**src/rtl/stack_cpu_pkg.sv**
```systemverilog
// Shared encodings for the 8-bit stack machine: opcodes, ALU operations and
// the controller state enumeration used by both controller and datapath.
package stack_cpu_pkg;

    localparam logic [2:0] OP_ADD  = 3'b000;
    localparam logic [2:0] OP_SUB  = 3'b001;
    localparam logic [2:0] OP_AND  = 3'b010;
    localparam logic [2:0] OP_NOT  = 3'b011;
    localparam logic [2:0] OP_PUSH = 3'b100;
    localparam logic [2:0] OP_POP  = 3'b101;
    localparam logic [2:0] OP_JMP  = 3'b110;
    localparam logic [2:0] OP_JZ   = 3'b111;

    localparam logic [1:0] ALU_ADD = 2'b00;
    localparam logic [1:0] ALU_SUB = 2'b01;
    localparam logic [1:0] ALU_AND = 2'b10;
    localparam logic [1:0] ALU_NOT = 2'b11;

    typedef enum logic [3:0] {
        S_FETCH  = 4'd0,
        S_DECODE = 4'd1,
        S_AP1    = 4'd2,
        S_AP2    = 4'd3,
        S_AEX    = 4'd4,
        S_NP     = 4'd5,
        S_NEX    = 4'd6,
        S_PR     = 4'd7,
        S_PW     = 4'd8,
        S_POPW   = 4'd9,
        S_JMP    = 4'd10,
        S_JZ     = 4'd11
    } state_t;

    // Two-operand ALU instructions share the AP1/AP2/AEX path.
    function automatic logic is_binop(input logic [2:0] op);
        return (op == OP_ADD) || (op == OP_SUB) || (op == OP_AND);
    endfunction

endpackage

```
**src/rtl/controller.sv**
```systemverilog
// Multicycle Moore controller for the stack-machine datapath. Outputs decode
// from state alone and are held at zero for as long as rst is low.
module controller
    import stack_cpu_pkg::*;
(
    input  logic       clk,
    input  logic       rst,
    input  logic [2:0] opcode,
    output logic       pcWrite,
    output logic       pcWriteCond,
    output logic       pcSrc,
    output logic       IorD,
    output logic       memRead,
    output logic       memWrite,
    output logic       IRWrite,
    output logic       MtoS,
    output logic       ldA,
    output logic       ldB,
    output logic       srcA,
    output logic       srcB,
    output logic       push,
    output logic       pop,
    output logic       tos,
    output logic [1:0] ALUOp
);

    state_t state_r;
    state_t next_s;

    // State register; a low rst at the edge restarts at FETCH.
    always_ff @(posedge clk) begin
        if (!rst) begin
            state_r <= S_FETCH;
        end else begin
            state_r <= next_s;
        end
    end

    // Next-state and Moore output decode; reset masks every strobe.
    always_comb begin
        next_s      = S_FETCH;
        pcWrite     = 1'b0;
        pcWriteCond = 1'b0;
        pcSrc       = 1'b0;
        IorD        = 1'b0;
        memRead     = 1'b0;
        memWrite    = 1'b0;
        IRWrite     = 1'b0;
        MtoS        = 1'b0;
        ldA         = 1'b0;
        ldB         = 1'b0;
        srcA        = 1'b0;
        srcB        = 1'b0;
        push        = 1'b0;
        pop         = 1'b0;
        tos         = 1'b0;
        ALUOp       = ALU_ADD;
        if (rst) begin
            case (state_r)
                S_FETCH: begin
                    memRead = 1'b1;
                    IRWrite = 1'b1;
                    srcB    = 1'b1;
                    pcWrite = 1'b1;
                    next_s  = S_DECODE;
                end
                S_DECODE: begin
                    tos = 1'b1;
                    ldA = 1'b1;
                    if (is_binop(opcode)) begin
                        next_s = S_AP1;
                    end else begin
                        case (opcode)
                            OP_NOT:  next_s = S_NP;
                            OP_PUSH: next_s = S_PR;
                            OP_POP:  next_s = S_POPW;
                            OP_JMP:  next_s = S_JMP;
                            OP_JZ:   next_s = S_JZ;
                            default: next_s = S_FETCH;
                        endcase
                    end
                end
                S_AP1: begin
                    pop    = 1'b1;
                    next_s = S_AP2;
                end
                S_AP2: begin
                    tos    = 1'b1;
                    ldB    = 1'b1;
                    pop    = 1'b1;
                    next_s = S_AEX;
                end
                // IR is stable through the instruction, so opcode[1:0] selects add/sub/and.
                S_AEX: begin
                    srcA  = 1'b1;
                    ALUOp = opcode[1:0];
                    push  = 1'b1;
                end
                S_NP: begin
                    pop    = 1'b1;
                    next_s = S_NEX;
                end
                S_NEX: begin
                    srcA  = 1'b1;
                    ALUOp = ALU_NOT;
                    push  = 1'b1;
                end
                S_PR: begin
                    IorD    = 1'b1;
                    memRead = 1'b1;
                    next_s  = S_PW;
                end
                S_PW: begin
                    MtoS = 1'b1;
                    push = 1'b1;
                end
                S_POPW: begin
                    IorD     = 1'b1;
                    memWrite = 1'b1;
                    pop      = 1'b1;
                end
                S_JMP: begin
                    pcSrc   = 1'b1;
                    pcWrite = 1'b1;
                end
                S_JZ: begin
                    pcSrc       = 1'b1;
                    pcWriteCond = 1'b1;
                end
                default: begin
                    next_s = S_FETCH;
                end
            endcase
        end else begin
            next_s = S_FETCH;
        end
    end

endmodule

```
**config.mk**
```make
export PLATFORM = ihp-sg13g2
export DESIGN_NAME = controller
export DESIGN_NICKNAME = d
export VERILOG_FILES = /design/src/rtl/stack_cpu_pkg.sv /design/src/rtl/controller.sv
export SDC_FILE = /design/constraint.sdc
export NUM_CORES = 1
export LEC_CHECK = 0
export BUFFER_PORTS_ARGS = -buffer_cell sg13g2_buf_2
export CAP_MARGIN = 5
export CORE_AREA = 18 18 81 84
export CTS_CLUSTER_DIAMETER = 80
export CTS_CLUSTER_SIZE = 5
export DETAILED_ROUTE_END_ITERATION = 12
export DIE_AREA = 0 0 99 102
export PLACE_DENSITY_LB_ADDON = 0.25
export SLEW_MARGIN = 20
export SYNTH_ARGS = -nofsm -noshare
export SYNTH_HDL_FRONTEND = slang
export SYNTH_SLANG_ARGS = --single-unit
```
**constraint.sdc**
```tcl
create_clock -name clk -period 0.8 [get_ports clk]
set_input_delay 0 -clock clk [delete_from_list [all_inputs] [get_ports clk]]
set_output_delay 0 -clock clk [all_outputs]
set_load 0.01 [all_outputs]
```
## Yosys cells after proc, flatten, opt, wreduce, memory -nomap -nowiden

Index checks and enable logic that the tools add are counted.
W data, S select, Z words.

| storage, ports and cells | value |
|---|---|
| register bits | 4 |
| input bits | 5 |

| operators by class | value |
|---|---|
| reduce and logical (&&, ||, !) cells | 12 |
| multiplexer cells | 33 |
| equality and inequality tests | 18 |

Operator list:

| cell | number |
|---|---|
| $mux W1 | 28 |
| $pmux W4 S6 | 1 |
| $pmux W4 S5 | 1 |
| $eq A4 B3 Y1 const B | 4 |
| $eq A4 B4 Y1 const B | 4 |
| $eq A3 B3 Y1 const B | 4 |
| $reduce_or A2 Y1 | 6 |
| $eq A4 B2 Y1 const B | 2 |
| $eq A3 B2 Y1 const B | 2 |
| $eq A4 B1 Y1 const B | 1 |
| $logic_not A4 Y1 | 1 |
| $mux W4 | 1 |
| $pmux W2 S2 | 1 |
| $reduce_or A4 Y1 | 1 |
| $eq A3 B1 Y1 const B | 1 |
| $logic_not A3 Y1 | 1 |
| $reduce_or A3 Y1 | 1 |
| $logic_or A1 B1 Y1 | 2 |
| $mux W2 | 1 |

## Logic depth before layout (Yosys ltp)

| logic depth | value |
|---|---|
| depth after elaboration | 5 |
| depth in mapped cells | 4 |
| mapped depth without buffers | 3 |

## Worst setup path after synthesis

No wires, ideal clock.

| timing | value |
|---|---|
| path type | register to output |
| start point | register state_r[1] |
| end point | output srcB |
| arrival | 673 ps |
| cell stages (with the launch flop) | 5 |
| required time | 800 ps |
| slack | 127 ps |
| cells stage by stage | dfrbpq_1 > nor2_1 > nand2_1 > nor2_1 > buf_1 |

| on the way | value |
|---|---|
| word-level cells in the longest chain between the ends | 3 |

RTL lines:

| what | RTL line | RTL |
|---|---|---|
| from (decl) | controller.sv:27 | `state_t state_r;` |
| from (signal assigned) | controller.sv:35 | `state_r <= next_s;` |
| $logic_not A4 Y1 | - |  |
| $mux W1 (2 in series) | - |  |
| to (decl) | controller.sv:20 | `output logic srcB,` |

No other way between the ends.

## Final worst setup path

| timing | value |
|---|---|
| start point | register state_r[2] |
| end point | output pop |

| on the way | value |
|---|---|
| word-level cells in the longest chain between the ends | 4 |
| elaborated cells on any way between the ends | 7 |
| those cells by class | 4 x eq/ne; 2 x mux; 1 x reduce/logical |

RTL lines:

| what | RTL line | RTL |
|---|---|---|
| $eq A4 B3 Y1 (tied with other cells) | controller.sv:59 | `case (state_r)` |
| $reduce_or A4 Y1 (no line) (*) | - |  |
| $mux W1 (*) | controller.sv:59 |  |
| $mux W1 (*) | controller.sv:58 | `if (rst) begin` |
| to (decl) | controller.sv:22 | `output logic pop,` |

Every way passes the cells marked *; elsewhere a longest branch is shown, timed or not.

==> flow_summary.ini <==
[critical_path]
r2r-end = state_r[1]
r2r_setup_slack_ns = 0.04
r2r_cells = 4
worst_ep_required_time_ns = 0.80
arrival_ns = 0.82
worstSetupStartpointType = register
timing.setup.critical_path_class = register to output port
critical_path_peak_fanout = 5
kind_of_end_point_of_the_critical_path = output port
worstReg2RegStart = state_r[2]

[cts]
root_buffer = buf_2
cts_h_tree_lvls = 1
cts_max_path_buffers = 2
clock-sinks = 4
clk-insertion-delay-late_ns = 0.13
clkSlewWorstSetupHoldPaths_ns = 0.03
cts_inserted_buffers = 3
postCtsHoldBufs = 0
cts_tree = built

[min_path]
worstHoldEndpoint = state_r[1]
hold_path_class = primary input to register
holdPathStages = 2
min_from = opcode[0]

[floorplan]
row_cnt = 17
die_width_um = 99
floorplan.initialDensity_pct = 18.8
dieHeight_um = 102
ios = 22
floorplan.core_area_mm2 = 0.00401
area_of_the_die_mm2 = 0.0101
nWellTaps = 0

[routing]
dr_wl_metal4_um = 24
metal3_wirelength_um = 970
drtIter0Drc = 56
routed_wire_length_mm = 2.02
antenna_left = 0
drt-pass1-iter-count = 4
route.layer.metal2.wl_mm = 1.02
drt_drc_violations_left = 0
routedWlPerCell_um = 19.4
ratio_of_routed_vias_to_standard_cells = 4.92
route.vias.total = 512

[placement]
place_worst_setup_slack_ns = 0.0669
place_hpwl_mm = 1.58
globalplace.congestion = 0.497
port-buffer-count = 21

[power]
power.density_mw_per_mm2 = 594
vdd_ir_drop_max_uv = 10400
p_leak_uw = 0.182
sum_of_internal_switching_and_leakage_power_uw = 697

[global_routing]
grt.total_usage_pct = 2.86
grt_remaining_overflow = 0
number_of_global_route_vias_before_repair = 501
grt_start_max_net_pins = 9
antenna_found_initial = 0
grt_first_pass_wirelength_mm = 3.14

[timing]
setup_slack_ns = -0.0205
setup_viol = 2
final-hold-violation-count = 0
slew_headroom_pct = 94.1
finalMaxSlewViolations = 0
timing.fmax_ghz = 1.22
period_minus_slack_ns = 0.821
finalCritPeriodShare_pct = 103
clock-skew-final_ns = 0.000662
unrepaired_setup_endpoints_after_global_routing = yes
max_fanout_violation_count = 0
tightest_pin_transition_ns = 0.147

[synth]
yosys_most_used_dff = dfrbpq_1
synthCells = 62
seq_area_frac_synth_pct = 26.0
cell_area_after_technology_mapping_um2 = 755
yosysUniqueCellTypes = 25
postSynthRegisterBits = 4
avg_synthesized_cell_area_um2 = 12.2
yosys_warnings = 1

[layout]
reg_top3 = state_r x4
layout.cells.most_common_list = buf_2 (25), buf_1 (13), a21oi_1 (7), nand3_1 (5), nor2_2 (5)
final_layout_size_suffix_gt1_share_pct = 43.3
mostFrequentLayoutCell = buf_2
antenna_cells_inserted = 0
postLayoutCoreUtil_pct = 29.2
fill_cells = 288
largest_reg_flops = 4
finalNetCount = 111
synthesis_to_layout_area_growth_pct = 55.3
top_register_by_number_of_flip_flops = state_r

[run]
max-cap-violations = 0

[outcome]
violations = negative setup slack
outcome = finished, violations left
-- report_power, final --
group | internal [uW] | total (uW) | switching [uW]
logic | 129 | 256 | 127
clock network | 72.9 | 116 | 43.1
registers | 300 | 325 | 24.4
total | 502 | 697 | 194
-- worst max-delay path by stage --
stage,startpoint,slack (ns),cells after the start,endpoint
finish,state_r[2],-0.02,5,pop
global placement,state_r[3],0.06,2,state_r[0]
global route,state_r[2],-0.09,5,pop
floorplan,state_r[1],0.13,4,srcB
detailed placement,state_r[1],0.07,5,pop
CTS,state_r[2],-0.04,6,IorD
-- through the flow --
stage	hold WS, ns	instances	cell area (um^2)	setup TNS [ns]
6_report	0.0540	104	1170	-0.0228
3_5_place_dp	0.193	90	965	0
5_1_grt	0.0602	104	1170	-0.632
2_1_floorplan	0.0819	65	777	0
4_1_cts	0.0529	96	1080	-0.0704
3_3_place_gp	0.195	90	965	0
-- Yosys cell counts, types with 2 or more instances --
cell      n  share of area [%]
a21oi_1   7                8.4
buf_8     2                6.3
dfrbpq_1  4                 26
inv_1     5                3.6
nand2_1   5                4.8
nand2b_1  2                2.4
nand3_1   5                6.0
nor2_1    9                8.7
nor2b_1   2                2.4
nor3_1    3                3.6
o21ai_1   2                2.4
or2_1     2                2.4
xor2_1    2                3.8
-- kinds of logic after synthesis --
family / after synthesis / share of synthesized area [%]
compound gates: 12 / 15.9
xor+xnor: 3 / 5.77
buf+inv: 9 / 12.3
flops: 4 / 26.0
mux: 1 / 2.40
other cells: 1 / 0.962
simple gates: 32 / 36.8
-- cell type report --
type | count | area, um^2 | share of cell area [%]
clock buffer | 3 | 27.2 | 2.32
inverter | 6 | 39.9 | 3.41
multi-input combinational | 48 | 494 | 42.1
sequential | 4 | 203 | 17.3
tie | 4 | 29.0 | 2.48
timing repair buffer | 39 | 379 | 32.4
-- routing by layer --
metal / vias to the layer above / GRT usage (%) / part of all wire [%]
Metal5: - / 0 / 0
Metal4: 0 / 0 / 1.2
Metal3: 6 / 4.57 / 48
Metal2: 217 / 7.10 / 51
Metal1: 289 / - / -
-- repair_timing --
action,4_1_cts,5_1_grt
setup buffers,3,8
hold endpoints to repair,0,0
endpoints found under the setup margin,14,18
pin swaps,3,9
resized for setup,11,8
-- critical path, cell delays in order (launching register included) --
cell and delay [ns]:
dfrbpq_2 0.21, buf_1 0.08, nand2b_2 0.13, buf_8 0.09, o21ai_1 0.08, buf_2 0.10
Note: power is estimated with default switching activity, not from simulation.
